===== config.mk =====
export PLATFORM = asap7
export DESIGN_NAME = overture_seq_controller
export DESIGN_NICKNAME = d
export VERILOG_FILES = /design/src/rtl/overture_pkg.sv /design/src/rtl/overture_wait_timer.sv /design/src/rtl/overture_seq_controller.sv
export SDC_FILE = /design/constraint.sdc
export NUM_CORES = 1
export LEC_CHECK = 0
export BUFFER_PORTS_ARGS = -buffer_cell BUFx4_ASAP7_75t_R
export CORE_ASPECT_RATIO = 1.2
export CORE_MARGIN = 3
export CORE_UTILIZATION = 45
export CORNER = BC
export DETAILED_ROUTE_END_ITERATION = 8
export PLACE_DENSITY = 0.76
export SYNTH_ARGS = -nofsm -noshare
export SYNTH_HDL_FRONTEND = slang
export SYNTH_SLANG_ARGS = --single-unit

===== constraint.sdc =====
# times in ps, capacitances in fF
create_clock -name clk -period 256 [get_ports clk]
set_input_delay 64 -clock clk [delete_from_list [all_inputs] [get_ports clk]]
set_output_delay 64 -clock clk [all_outputs]
set_load 1 [all_outputs]

===== src/rtl/overture_pkg.sv =====
// rtl/overture_pkg.sv - shared types and opcode constants for the Overture sequencer
package overture_pkg;

    typedef enum logic [2:0] {
        IDLE,
        FETCH,
        EXEC,
        HALTED,
        FAULT
    } state_t;

    localparam logic [1:0] OP_LOADI = 2'b00;
    localparam logic [1:0] OP_ADDI  = 2'b01;
    localparam logic [1:0] OP_JMP   = 2'b10;
    localparam logic [1:0] OP_SYS   = 2'b11;

    localparam logic [7:0] INSTR_HALT = 8'hC0;

    // Retired count sticks at all-ones rather than wrapping back to zero
    function automatic logic [15:0] sat_inc16(input logic [15:0] v);
        return (v == 16'hFFFF) ? v : v + 16'd1;
    endfunction

endpackage


===== src/rtl/overture_wait_timer.sv =====
// rtl/overture_wait_timer.sv - fetch wait counter with clear/enable and expiry flag
module overture_wait_timer #(
    parameter int unsigned WAIT_MAX = 15
) (
    input  logic clk,
    input  logic reset,
    input  logic clear,
    input  logic enable,
    output logic expired
);

    localparam logic [7:0] LAST_WAIT = 8'(WAIT_MAX - 1);

    logic [7:0] count_q;
    logic [7:0] count_d;

    always_comb begin
        count_d = count_q;
        if (clear) begin
            count_d = 8'd0;
        end else if (enable && (count_q != 8'hFF)) begin
            count_d = count_q + 8'd1;
        end
    end

    always_ff @(posedge clk) begin
        if (reset) begin
            count_q <= 8'd0;
        end else begin
            count_q <= count_d;
        end
    end

    // High in the final permitted wait cycle: no ack now means the count reaches WAIT_MAX
    assign expired = (count_q == LAST_WAIT);

endmodule


===== src/rtl/overture_seq_controller.sv =====
// rtl/overture_seq_controller.sv - fetch/execute sequencer for the Overture accumulator CPU
module overture_seq_controller #(
    parameter logic [7:0]  RESET_PC = 8'h00,
    parameter int unsigned WAIT_MAX = 15
) (
    input  logic        clk,
    input  logic        reset,
    input  logic        run,
    input  logic        start,
    output logic        imem_req,
    output logic [7:0]  imem_addr,
    input  logic        imem_ack,
    input  logic [7:0]  imem_rdata,
    output logic [7:0]  pc,
    output logic [7:0]  acc,
    output logic        halted,
    output logic        fault,
    output logic [15:0] retired
);

    import overture_pkg::*;

    state_t      state_q, state_d;
    logic [7:0]  pc_q, pc_d;
    logic [7:0]  acc_q, acc_d;
    logic [7:0]  ir_q, ir_d;
    logic [15:0] retired_q, retired_d;
    logic        wait_expired;

    overture_wait_timer #(
        .WAIT_MAX (WAIT_MAX)
    ) u_wait_timer (
        .clk     (clk),
        .reset   (reset),
        .clear   (state_q != FETCH),
        .enable  ((state_q == FETCH) && !imem_ack),
        .expired (wait_expired)
    );

    always_comb begin
        state_d   = state_q;
        pc_d      = pc_q;
        acc_d     = acc_q;
        ir_d      = ir_q;
        retired_d = retired_q;

        case (state_q)
            IDLE: begin
                if (start && run) begin
                    state_d = FETCH;
                end
            end
            FETCH: begin
                if (imem_ack) begin
                    ir_d    = imem_rdata;
                    state_d = EXEC;
                end else if (wait_expired) begin
                    state_d = FAULT;
                end
            end
            EXEC: begin
                if (run) begin
                    case (ir_q[7:6])
                        OP_LOADI: begin
                            acc_d     = {2'b00, ir_q[5:0]};
                            pc_d      = pc_q + 8'd1;
                            retired_d = sat_inc16(retired_q);
                            state_d   = FETCH;
                        end
                        OP_ADDI: begin
                            acc_d     = acc_q + {2'b00, ir_q[5:0]};
                            pc_d      = pc_q + 8'd1;
                            retired_d = sat_inc16(retired_q);
                            state_d   = FETCH;
                        end
                        OP_JMP: begin
                            pc_d      = {2'b00, ir_q[5:0]};
                            retired_d = sat_inc16(retired_q);
                            state_d   = FETCH;
                        end
                        default: begin
                            // HALT retires but leaves pc on itself; other SYS encodings are illegal
                            if (ir_q == INSTR_HALT) begin
                                retired_d = sat_inc16(retired_q);
                                state_d   = HALTED;
                            end else begin
                                state_d = FAULT;
                            end
                        end
                    endcase
                end
            end
            HALTED, FAULT: begin
                if (start) begin
                    pc_d      = RESET_PC;
                    acc_d     = 8'd0;
                    retired_d = 16'd0;
                    state_d   = FETCH;
                end
            end
            default: begin
                state_d = IDLE;
            end
        endcase
    end

    always_ff @(posedge clk) begin
        if (reset) begin
            state_q   <= IDLE;
            pc_q      <= RESET_PC;
            acc_q     <= 8'd0;
            ir_q      <= 8'd0;
            retired_q <= 16'd0;
        end else begin
            state_q   <= state_d;
            pc_q      <= pc_d;
            acc_q     <= acc_d;
            ir_q      <= ir_d;
            retired_q <= retired_d;
        end
    end

    assign imem_req  = (state_q == FETCH);
    assign imem_addr = pc_q;
    assign pc        = pc_q;
    assign acc       = acc_q;
    assign halted    = (state_q == HALTED);
    assign fault     = (state_q == FAULT);
    assign retired   = retired_q;

endmodule


==> Yosys cells after proc, flatten, opt, wreduce, memory -nomap -nowiden <==
Cells that the tools add are included.
{ "classes": {"addsub": 4, "eq_ne": 18, "muxes": 21, "reduce_logical": 16} }
{ "op_table": {"columns": ["cell", "count"], "rows": [
  ["16-bit 2-to-1 mux", 5],
  ["8-bit one-hot mux with 2 select lines", 4],
  ["16-bit one-hot mux with 2 select lines", 1],
  ["8-bit 2-to-1 mux", 3],
  ["3-bit 2-to-1 mux", 7],
  ["16-bit by 1-bit adder with 16-bit output (second input constant)", 1],
  ["8-bit by 1-bit adder with 8-bit output (second input constant)", 2],
  ["16-bit equality test (second input constant)", 1],
  ["4-bit AND reduction", 4],
  ["3-bit one-hot mux with 4 select lines", 1],
  ["3-bit inequality test (second input constant)", 3],
  ["8-bit by 6-bit adder with 8-bit output", 1],
  ["8-bit by 4-bit equality test with 1-bit output (second input constant)", 1],
  ["8-bit equality test (second input constant)", 1],
  ["8-bit inequality test (second input constant)", 1],
  ["3-bit by 2-bit equality test with 1-bit output (second input constant)", 2],
  ["2-bit inequality test (second input constant)", 3],
  ["3-bit by 1-bit inequality test with 1-bit output (second input constant)", 2],
  ["2-bit OR reduction", 3],
  ["3-bit by 1-bit equality test with 1-bit output (second input constant)", 1],
  ["3-bit equality test (second input constant)", 1],
  ["1-bit logical AND", 3],
  ["3-bit zero test", 1],
  ["3-bit OR reduction", 1],
  ["other kinds (6)", 6]
]} }
{ "word_totals": {"register_bits": 51, "in_bits": 13} }

==> Depth between registers and ports, before layout <==
Gate-level depths: netlist of the first run.
{ "depth": {"depth_word": 6, "mapped_depth": 9, "mapped_depth_nobuf": 9} }

==> Hierarchy <==
Synthesis of the first run repeated with hierarchy kept, for this count alone.
{ "hier_totals": {"cells_unflattened": 433, "area_unflattened_um2": 50.388} }
{ "modules_own_cells": {"columns": ["module", "n_inst", "cells_each", "area_each_um2", "seq_area_each_um2"], "rows": [
  ["overture_seq_controller", 1, 390, 44.688, 12.539],
  ["overture_wait_timer", 1, 43, 5.701, 2.333]
]} }

==> Least setup slack after synthesis of the first run <==
Ideal clock, no wire load.
{ "synth_path": {"path_kind": "flip-flop to flip-flop", "from": "register retired_q[4], in the netlist retired[4]", "to": "register retired_q[8], in the netlist retired[8]", "setup_ps": 15.2, "arrival_ps": 244.2, "required_ps": 240.8, "path_slack_ps": -3.4, "stages_incl_launch_ff": 10, "path_cell_list": "DFFHQNx1 > BUFx6f > OR4x2 > OR5x1 > OR4x1 > NAND3x2 > OR2x2 > BUFx6f > OR3x1 > AND3x2"} }
{ "synth_via": {"elab_chain_len": 6, "elab_cells_between_ends": 7, "cone_classes": "1 x add/sub; 1 x eq/ne; 5 x mux"} }
{ "synth_rtl": {"columns": ["element", "line_no", "source"], "rows": [
  ["start, declared", "overture_seq_controller.sv:27", "logic [15:0] retired_q, retired_d;"],
  ["start signal, assigned", "overture_seq_controller.sv:119", "retired_q <= retired_d;"],
  ["16-bit by 1-bit adder with 16-bit output / 16-bit equality test (equally long branches)", "overture_pkg.sv:21", "return (v == 16'hFFFF) ? v : v + 16'd1;"],
  ["16-bit 2-to-1 mux (*)", "overture_pkg.sv:21", null],
  ["16-bit 2-to-1 mux", "overture_seq_controller.sv:83", "if (ir_q == INSTR_HALT) begin"],
  ["16-bit 2-to-1 mux (*)", null, null],
  ["16-bit 2-to-1 mux (*)", "overture_seq_controller.sv:62", "if (run) begin"],
  ["16-bit one-hot mux with 2 select lines (*)", "overture_seq_controller.sv:47", "case (state_q)"]
]} }
Every way passes the cells marked *; elsewhere a longest branch is shown, timed or not. The select of a mux whose other input is x is not followed.
A chain may end at the register's enable or synchronous reset.

==> Worst setup path after layout of the first run <==
{ "layout_path": {"from": "register state_q[0]", "to": "output port halted"} }
{ "layout_via": {"elab_chain_len": 1} }
{ "layout_rtl": {"columns": ["element", "line_no", "source"], "rows": [
  ["start, declared", "overture_seq_controller.sv:23", "state_t state_q, state_d;"],
  ["start signal, assigned", "overture_seq_controller.sv:115", "state_q <= state_d;"],
  ["3-bit by 2-bit equality test with 1-bit output", "overture_seq_controller.sv:127", "assign halted = (state_q == HALTED);"],
  ["end, declared", "overture_seq_controller.sv:16", "output logic halted,"]
]} }
Every way passes these cells.

==> results of run 1 <==
[where the power goes]
group	total (uW)	switching, uW	internal [uW]	leakage [uW]
Clock	200	103	97.8	0.000848
Sequential	403	41.6	362	0.00843
Combinational	514	269	246	0.0299
[worst register-to-register path, stage by stage (launching register included)]
cell and delay (ps):
DFFHQNx1 46, OR2x2 22, FAx1 22, INVx1 18, MAJx2 24, MAJx2 21, MAJx2 22, AO21x1 20
OR5x1 35, AOI21x1 9
[cell usage in the layout (no fill, tap or decap), drive strengths merged, types with 4 or more instances in the layout]
master and count:
MAJ 5, AO21 26, AND3 27, AOI21 9
AND2 17, OA211 17, BUF 99, XNOR2 5
OR3 19, DFFHQN 51, OR5 6, NOR2 14
INV 52, NAND2 17, OR4 19, AO32 4
OR2 13, OA21 9, OAI21 14
[flip-flops by register name (all words and copies together), names as in the netlist]
| signal | cells |
|---|---|
| acc | 8 |
| ir_q | 8 |
| u_wait_timer.count_q | 8 |
| state_q | 3 |
| retired | 16 |
| imem_addr | 8 |
[worst paths after layout]
check                 end  slack (ps)  depth (start not counted)
max                halted           7                          3
min                acc[7]          38                          2
max reg2reg        acc[7]           8                          9
min reg2reg  imem_addr[3]          45                          1
[repair_timing]
item / 4_1_cts / 5_1_grt
setup endpoints to repair: 0 / 1
hold buffers: 0 / 0
resized for setup: 0 / 1
[area by class of cell]
cell class	instances	area share
clock buffers	8	0.01870
inverters	52	0.04110
multi-input cells	245	0.4687
flip-flops and latches	51	0.2690
well taps	78	0.04110
repair buffers	91	0.1615
[metal layers]
| layer | share of wire | vias to the layer above | wire [um] |
|---|---|---|---|
| M3 | 0.47 | 180 | 485 |
| M4 | 0.11 | 31 | 115 |
| M5 | 0.045 | 0 | 47 |
| M2 | 0.37 | 1957 | 383 |
| M6 | 0 | 0 | 0 |
| M1 | - | 1445 | - |
| M7 | 0 | - | 0 |
[cells by family after synthesis]
logic type	count (synthesis)
xor gates and xnor gates	6
adders and majority gates	6
buffers and inverters	76
and+or+nand+nor	136
AOI/OAI and AO/OA	97
DFF	51
[through the flow]
stage	power, uW	instance area [sq um]	setup TNS, ps	hold WS, ps	setup WS, ps
5_1_grt	1155	55.35	0	36.34	0.05018
3_5_place_dp	928.1	54.30	0	42.77	6.500
3_3_place_gp	925.8	54.30	0	42.59	8.113
2_1_floorplan	787.5	44.98	-0.3452	40.98	-0.3452
6_report	1118	55.35	0	37.97	7.249
4_1_cts	1121	55.33	0	38.39	5.429
==> metrics list, run 1 <==
* Result of the run: finished, final reports clean
- For this design the static power due to leakage is 0.03918 uW.
- Count of buffer and inverter cells on the critical path: 2
- After detailed routing, the average wire length per cell comes to 1.968 um.
- At the pin with the least slew margin, the transition time is 62.21 ps.
- Total number of clock tree sinks: 51
- In this run the vertical extent of the chip is 16.95 um.
- The first global-routing pass estimated 1638 um of wire.
* Series of cell instances along the critical path: INVx1 -> AND3x1 -> BUFx4
- Before antenna repair, the detailed router went through 4 iterations.
* Launching point of the worst reg2reg path: acc[0]
- Summing over every cut layer, the via total after detailed routing is 3,613.
* Final weighted congestion in routability-driven placement: 0.5693
- # Post-CTS Setup Buffers: 0
- Syn_nets: 386
- The H-tree was split into 2 levels.
* Endpoint class of the critical path: primary output
* Fill cell total of the finished layout: 515
- Combined area of all synthesized cells: 44.98 sq um
- Data arrives at the worst endpoint at 185 ps.
* Overall overflow remaining after global route: 0
* Placed Cells incl. Taps: 517
- In the global route stage, M2 resource usage came out at 0.1028.
* Final ANT Viol Nets: 0
- Residual DRC count: 0
- Avg Vias per Cell: 6.882
- Gate count of the mapped netlist: 372
- By count the netlist is led by 52 x INVx1, 51 x DFFHQNx1, 26 x AND3x1, 26 x AO21x1, 22 x BUFx2.
- Of the total synthesized cell area, the portion taken by XOR and XNOR cells is 0.02139.
* Longest individual stage delay on the worst path: 56 ps
- Once layout is complete, the utilization of the core stands at 0.5794.
- Synthesis instantiated 38 different standard cells from the library.
- Number of top-level pins: 56
* Most area-hungry cell type in the Yosys netlist: DFFHQNx1
- Area of the core: 95.53 sq um
* Synth warnings: 1
* Relative slew slack: 0.8056
- The repair_antennas step left the layout with diodes totalling 0.
* Skew final: 4.654 ps
- Final #Nets: 460
- Broken down by cell family, the worst path's largest delay share belongs to flip-flops.
- IR analysis of the VDD net gives a maximum drop of 5027 uV.
- Gr usage total: 0.04825
- Counting flops and latches in the post-synthesis netlist gives 51.
- Global-route track usage on M4: 0.02218
* Starting density of the core: 0.4708
* Number of maximum-capacitance constraint violations: 0
* Top area cells in the synthesized netlist: DFFHQNx1 33%, AND3x1 5.1%, AO21x1 5.1%
- Final critical-path share of the clock period: 0.9717
* Standard-cell rows: 39
- Port buffering added 55 buffers.
* Category of the most critical setup path: reg2out
- Number of DRC markers in iteration 0: 125
- The number of global-route vias before repair is 3,309.
- Highest achievable clock rate: 4020 MHz
- Non-filler instance count after layout: 525
- Post-CTS clock slew at the launch and capture registers of the worst setup and hold paths: 36 ps
* Leading cell type by number of instances after synthesis: INVx1
* Total routed wirelength: 1033 um
* Top Usage Layer GRT: M2
- Number of pins exceeding their max-slew limit in the final report: 0
* Path category of the worst min-delay check: in2reg
- Dividing total power by cell area gives a power density of 20,200 mW/mm^2.
* Critical Path RT: 192 ps
- Of the total synthesized cell area, the portion taken by AND, OR, NAND and NOR gates is 0.2875.
- Multi-input gate area: 25.94 sq um
- Startpoint of the worst hold path: reset
- Clock Tree Root: BUFx2
* Top-area cell type share of the netlist area: 0.3306
- Maximum fanout encountered on the critical timing path: 7
* Min cycle time layout: 248.8 ps
- CTS Buffer Depth: 2
* Adder-cell share of the synthesized area: 0.01912
* Overall die width: 15.13 um
- Total CTS buffers: 5
- Fraction of final layout cells with drive strength greater than 1: 0.4049
- Sequential standard cell area: 14.89 sq um
- RSZ-0062 raised after global routing: no
- The final hold violation count is 0.
* Fraction of the mapped netlist area in compound gates: 0.2486
* Largest net degree at the start of global routing: 17
- Clock tree from TritonCTS: done
- Once detailed placement completed, the half-perimeter wirelength came to 826.4 um.
- Clock latency on the worst-skew pair, taken at its later pin, is 44 ps.
- Area added between synthesis and finish: 23.05%
* Startpoint type of the worst setup path: flip-flop
- The share of the Yosys chip area taken by registers is 0.3306.
* Post-synth ARST share: 0
- A synthesized cell averages 0.1209 sq um.
- The most critical setup path has its startpoint at state_q[0].
* Overall die area: 256.4 sq um
* Synth Flop Type: DFFHQNx1
- After synthesis, the largest family of logic cells by area is simple AND/OR/NAND/NOR gates.
- Final setup violating endpoints: 0
- Fraction of M3 tracks used by global routing: 0.09326
- The largest individual stage delay along the critical path comes from the cell DFFHQNx2.
Power figures use the tool's default switching activity.
==> inputs of run 2 (changes only) <==
--- a/config.mk
+++ b/config.mk
@@ -10,6 +10,7 @@
 export CORE_MARGIN = 3
 export CORE_UTILIZATION = 45
 export CORNER = BC
+export CTS_BUF_LIST = BUFx8_ASAP7_75t_R
 export DETAILED_ROUTE_END_ITERATION = 8
 export PLACE_DENSITY = 0.76
 export SYNTH_ARGS = -nofsm -noshare
==> run 2 against run 1 <==
Net effect: clock-buffer cell count shrank 1; sequential share of layout area shrank 0.15 points; clock power grew 15%; die area is the same; cell area grew 0.47%; largest cell class unchanged; via count shrank 0.28%; worst setup slack gained 5.3 ps; routed wire length is the same; flip-flop and latch count is the same.
==> metrics list, run 2 (synthesis results as in run 1) <==
- Result of the run: finished, final reports clean
* Avg Vias per Cell: 6.863
* CP Launch Point: acc[0]
* VDD IR max: 5878 uV
* Endpoint class of the critical path: flip-flop
- The total overflow left after global routing is 0.
- In this design, the critical path's most frequently occurring cell is MAJx2.
- Gates resized during post-CTS repair numbered 0.
- Startpoint type of the worst setup path: flip-flop
- Total leakage power: 0.03942 uW
* Most frequent cells in the layout: 55 x BUFx4, 52 x INVx1, 51 x DFFHQNx1
- Final critical-path share of the clock period: 0.9511
- In the final layout, the share of cells above drive strength 1 is 0.4027.
- Clock Tree Root: BUFx8
- Residual DRC count: 0
* Largest net degree at the start of global routing: 17
- During I/O placement, the number of pins put on the boundary was 56.
- For the pin with the worst max-slew slack, the measured transition is 61.45 ps.
* Antenna diodes: 0
* Overall die width: 15.13 um
- Standard-cell rows: 39
- The tool flagged a number of max-cap violations equal to 0.
* RSZ-0062 raised after global routing: no
* Maximum fanout encountered on the critical timing path: 3
* Worst slack, placed: 6.500 ps
- Static timing analysis puts the maximum clock frequency at 4107 MHz.
* Final weighted congestion in routability-driven placement: 0.5693
- Critical Path RT: 284 ps
* DP HPWL: 826.4 um
- Setup slack on the worst reg-to-reg path comes out at 13 ps.
- Number of pins exceeding their max-slew limit in the final report: 0
- For this configuration, the core starts out at a cell density of 0.4708.
- First drt pass iteration count: 6
- The die covers 256.4 sq um.
- The number of global-route vias before repair is 3,299.
- The worst register-to-register path begins at acc[0].
* Clock tree from TritonCTS: done
- In this run, the number of DRC markers left after iteration 0 of detailed routing was 114.
- Pwr per Cell Area: 20,650 mW/mm^2
* Min cycle time layout: 243.5 ps
- On the final layout, the worst clock skew is 2.329 ps.
- Area of the core: 95.53 sq um
* PortBufs: 55
* Post-route setup slack: 12.52 ps
- Number of hold violations in the final report: 0
- In the final design database the tool counted 460 nets.
* Number of flip-flops under the largest register name: 16
* Area added between synthesis and finish: 23.63%
- Total number of H-tree levels: 2
- Relative slew slack: 0.8080
- Total number of clock tree sinks: 51
* Count of buffer and inverter cells on the critical path: 1
* CTS Buffer Depth: 2
* Path category of the worst min-delay check: reg2reg
* Count of hold-fix buffers inserted at cts: 0
- Category of the most critical setup path: reg2reg
* Gr usage total: 0.04841
- Crit-path leading delay family: adder cells
- Dividing the detail-routed wire length by the instance count gives 1.968 um.
- DIE HEIGHT: 16.95 um
- The routed design has 1033 um of wire.
- Total number of vias: 3,603
- Data arrival time of the worst path: 272 ps
- Wire length of the first global-routing pass: 1638 um
- Total CTS buffers: 5
* Series of cell instances along the critical path: OR2x2 -> FAx1 -> INVx1 -> MAJx2 -> MAJx2 -> MAJx2 -> AO21x1 -> OR5x1 -> AOI21x1
- Leaving out fill and tap cells, the most frequent cell in the layout is BUFx4.
* Cell with the largest stage delay on the worst path: DFFHQNx1
- Placed Cells incl. Taps: 517
- After clock tree synthesis, the clock-pin slew on the worst setup and hold paths is 15 ps.
- Startpoint of the worst hold path: imem_addr[3]
- On the worst path, the slowest cell contributes a delay of 41 ps.
* Insertion delay to the later sink of the worst-skew pair: 38 ps
- The detail route stage leaves a number of antenna-violating nets equal to 0.
* Final setup violating endpoints: 0
- The finished layout holds 525 standard cells, fillers aside.
- After clock tree synthesis, the setup repair step added 0 buffers.
[run 2: changes by cell type in the layout (fill, tap and decap cells not counted), sizes merged]
cell | previous run | this run
BUF | 99 | 98
INV | 52 | 53
[run 2: worst paths after layout]
path	end	depth (start not counted)
worst min-delay path	imem_addr[3]	1
worst max register to register	acc[7]	9
worst max-delay path	acc[7]	9
worst min register to register	imem_addr[3]	1
[run 2: where the power goes]
group	internal [uW]	total, uW	switching (uW)
Sequential	362	404	41.5
Combinational	246	514	269
Clock	126	230	104
Total	734	1150	414
[run 2: area by class of cell]
type,instances,area (sq um)
clock buffer,7,1.225
clock inverter,1,0.08748
fill,509,39.92
inverter,52,2.274
multi-input combinational,245,25.94
sequential,51,14.87
tap,78,2.274
timing repair buffer,91,8.938
[run 2: worst reg2reg max path, stage by stage (launching register included)]
cell and delay (ps):
DFFHQNx1 41, OR2x2 22, FAx1 22, INVx1 18
MAJx2 23, MAJx2 21, MAJx2 22, AO21x1 20
OR5x1 35, AOI21x1 9
[run 2: metal layers]
layer,track usage,vias to the layer above,wire length (um)
M4,0.02218,32,120
M3,0.09302,201,478
M5,0.01748,0,49
M6,0,0,0
M7,0,-,0
M2,0.1031,1925,385
M1,-,1445,-
[run 2: per-stage QoR]
step | area (sq um) | hold slack [ps] | power (uW) | util | TNS, ps
floorplan | 44.98 | 40.98 | 787.5 | - | -0.3452
CTS | 55.61 | 43.23 | 1154 | 0.5821 | 0
global placement | 54.30 | 42.59 | 925.8 | 0.5684 | 0
finish | 55.61 | 43.30 | 1148 | 0.5821 | 0
detailed placement | 54.30 | 42.77 | 928.1 | 0.5684 | 0
global route | 55.61 | 45.43 | 1186 | 0.5821 | 0
==> inputs of run 3 (changes only) <==
--- a/config.mk
+++ b/config.mk
@@ -6,13 +6,16 @@
 export NUM_CORES = 1
 export LEC_CHECK = 0
 export BUFFER_PORTS_ARGS = -buffer_cell BUFx4_ASAP7_75t_R
+export CELL_PAD_IN_SITES_DETAIL_PLACEMENT = 1
+export CELL_PAD_IN_SITES_GLOBAL_PLACEMENT = 1
 export CORE_ASPECT_RATIO = 1.2
 export CORE_MARGIN = 3
-export CORE_UTILIZATION = 45
+export CORE_UTILIZATION = 41
 export CORNER = BC
 export CTS_BUF_LIST = BUFx8_ASAP7_75t_R
+export CTS_CLUSTER_SIZE = 24
 export DETAILED_ROUTE_END_ITERATION = 8
-export PLACE_DENSITY = 0.76
+export PLACE_DENSITY_LB_ADDON = 0.1
 export SYNTH_ARGS = -nofsm -noshare
 export SYNTH_HDL_FRONTEND = slang
 export SYNTH_SLANG_ARGS = --single-unit
==> run 3 against run 2 <==
Net effect: utilization is 5.7 points lower; largest cell class unchanged; highest routed layer unchanged; cell count grew 0.57%; critical path depth shrank 6; worst setup slack got worse by 2.5 ps; routed wire length is 10% higher; register-to-register slack barely moved; clock skew grew 0.13 ps; sequential power decreased by 1%; via count is 1.2% lower; fmax decreased by 1.0%; die area up 6.0%.
==> metrics list, run 3 (synthesis results as in run 1) <==
* Number of DRC markers in iteration 0: 53
- The worst register-to-register path has a depth of 9.
- Relative slew slack: 0.8363
- Final ANT Viol Nets: 0
- # Post-CTS Setup Buffers: 0
- The tree built by TritonCTS fans out to 51 sinks.
- Standard-cell rows: 41
* Net switching power: 413.8 uW
- The clock passes through at most 2 buffers.
- The library cell used most frequently in the layout, excluding fill and tap cells, is BUFx4.
- Count of hold-fix buffers inserted at cts: 0
- Number of flip-flops under the largest register name: 16
- The multi-input combinational cells in the finished layout cover a total of 25.94 sq um.
* Number of pins exceeding their max-slew limit in the final report: 0
* Final setup violating endpoints: 0
- Setup repair after global routing left no endpoint under its margin.
* Area of the core: 105.2 sq um
- In the final routing, the length of wire on M2 measures 395 um.
- PortBufs: 55
- The share of total power dissipated in the clock network is 0.172.
* Insertion delay to the later sink of the worst-skew pair: 38 ps
- Gr usage total: 0.05000
* Cell internal power dissipation: 698.6 uW
- After detailed routing, no signal wire sits above M5.
- Of the total power, the share spent switching nets is 0.3720.
- The run finished with clean final reports.
- Power spread over the standard cell area amounts to 20,120 mW/mm^2.
- Wire segments on M3 add up to 585 um in the final route.
* Critical Path RT: 192 ps
* VDD IR max: 5732 uV
- First drt pass iteration count: 3
* Total number of H-tree levels: 2
* Min-Delay Endpoint: imem_addr[3]
- Worst hold margin: 43.21 ps
- After detailed routing, the number of remaining DRC violations is 0.
* Overall overflow remaining after global route: 0
* Starting density of the core: 0.4275
- From bottom edge to top edge, the die measures 17.47 um.
- The sequential cells in the finished layout cover a total of 14.87 sq um.
* Number of top-level pins: 56
* Worst-Margin Slew: 52.37 ps
- In this run the static leakage power is 0.03886 uW.
- In this run the worst hold path is classified as reg2reg.
- Final weighted congestion in routability-driven placement: 0.5696
- Final #Nets: 459
- Total number of vias: 3,560
* Maximum fanout encountered on the critical timing path: 7
- Overall die area: 271.9 sq um
- Clock-pin slew was measured on the worst setup and hold paths at 14 ps.
- Total length of routed M4 wires: 106 um
- R2R Setup Slk: 12 ps
- Number of maximum-capacitance constraint violations: 0
- Portion of total power attributed to sequential cells: 0.360
- Fraction of final layout cells with drive strength greater than 1: 0.3969
- Endpoint class of the critical path: primary output
* Startpoint type of the worst setup path: flip-flop
- Number of hold violations in the final report: 0
* Post-DR wirelength/cell: 2.159 um
- Data arrives at the worst endpoint at 182 ps.
- Wire length of the first global-routing pass: 1776 um
- Clock tree from TritonCTS: done
- Via count of the first global-routing pass: 3,545
* Min cycle time layout: 246.0 ps
- Summed over all nets, the half-perimeter wirelength after detailed placement is 919 um.
- The clock arrives with 2.460 ps of skew.
* Fraction of power consumed by combinational cells: 0.468
- Gates resized, CTS repair: 0
* Area added between synthesis and finish: 22.92%
* Total routed wirelength: 1140 um
- Along the worst hold path, the cell count comes to 1.
- Counting the buffers created by CTS gives 5.
- The design draws 1113 uW.
- The die is 15.56 um wide.
* Highest achievable clock rate: 4065 MHz
- Entering global routing, the biggest net connects 16 pins.
* Avg Vias per Cell: 6.742
- The critical path is of the reg2out type.
- Clock Tree Root: BUFx8
- The endpoint identified for the worst register-to-register timing path is acc[7].
* Final critical-path share of the clock period: 0.9610
- Antenna diodes: 0
- Startpoint of the worst hold path: imem_addr[3]
- Launching point of the worst reg2reg path: acc[0]
- In the layout the commonest cells are 55 x BUFx4, 54 x INVx1, 51 x DFFHQNx1.
* Fill cell total of the finished layout: 792
[run 3: area by class of cell]
cell class,instances,area share
clock buffers,5,0.01582
clock inverters,3,0.002637
inverters,52,0.04114
multi-input cells,245,0.4691
flip-flops and latches,51,0.2690
well taps,82,0.04325
repair buffers,90,0.1590
[run 3: power by group through the flow]
stage          clock, uW  sequential (uW)  combinational, uW
6_report             192              400                521
5_1_grt              202              402                546
4_1_cts              196              401                525
3_5_place_dp           0              411                523
3_3_place_gp           0              411                519
2_1_floorplan          0              416                372
[run 3: worst max-delay path by stage]
stage | startpoint | slack [ps] | to
6_report | state_q[0] | 10 | imem_req
3_5_place_dp | run | 5 | retired[6]
2_1_floorplan | retired[4] | -0.3 | retired[8]
4_1_cts | state_q[0] | 9 | imem_req
5_1_grt | state_q[0] | 2 | imem_req
3_3_place_gp | run | 7 | retired[6]
[run 3: routing by layer]
metal,up-vias,global-route usage
M1,1443,-
M2,1944,0.08904
M3,131,0.1100
M4,42,0.02483
M5,0,0.01785
M6,0,0
M7,-,0
[run 3: worst max-delay path, stage by stage, from the launching register on]
cell      delay [ps]
DFFHQNx1          51
INVx1             27
AND3x1            38
BUFx4             27
[run 3: per-stage QoR]
stage	worst slack, ps	cell area (sq um)	instances	setup TNS, ps	utilization
final	9.986	55.29	528	0	0.5255
after global routing	2.206	55.29	528	0	0.5255
after CTS	8.801	55.29	528	0	0.5255
after detailed placement	5.038	54.27	520	0	0.5158
after global placement	7.036	54.27	520	0	0.5158
after floorplan	-0.3452	44.98	372	-0.3452	-
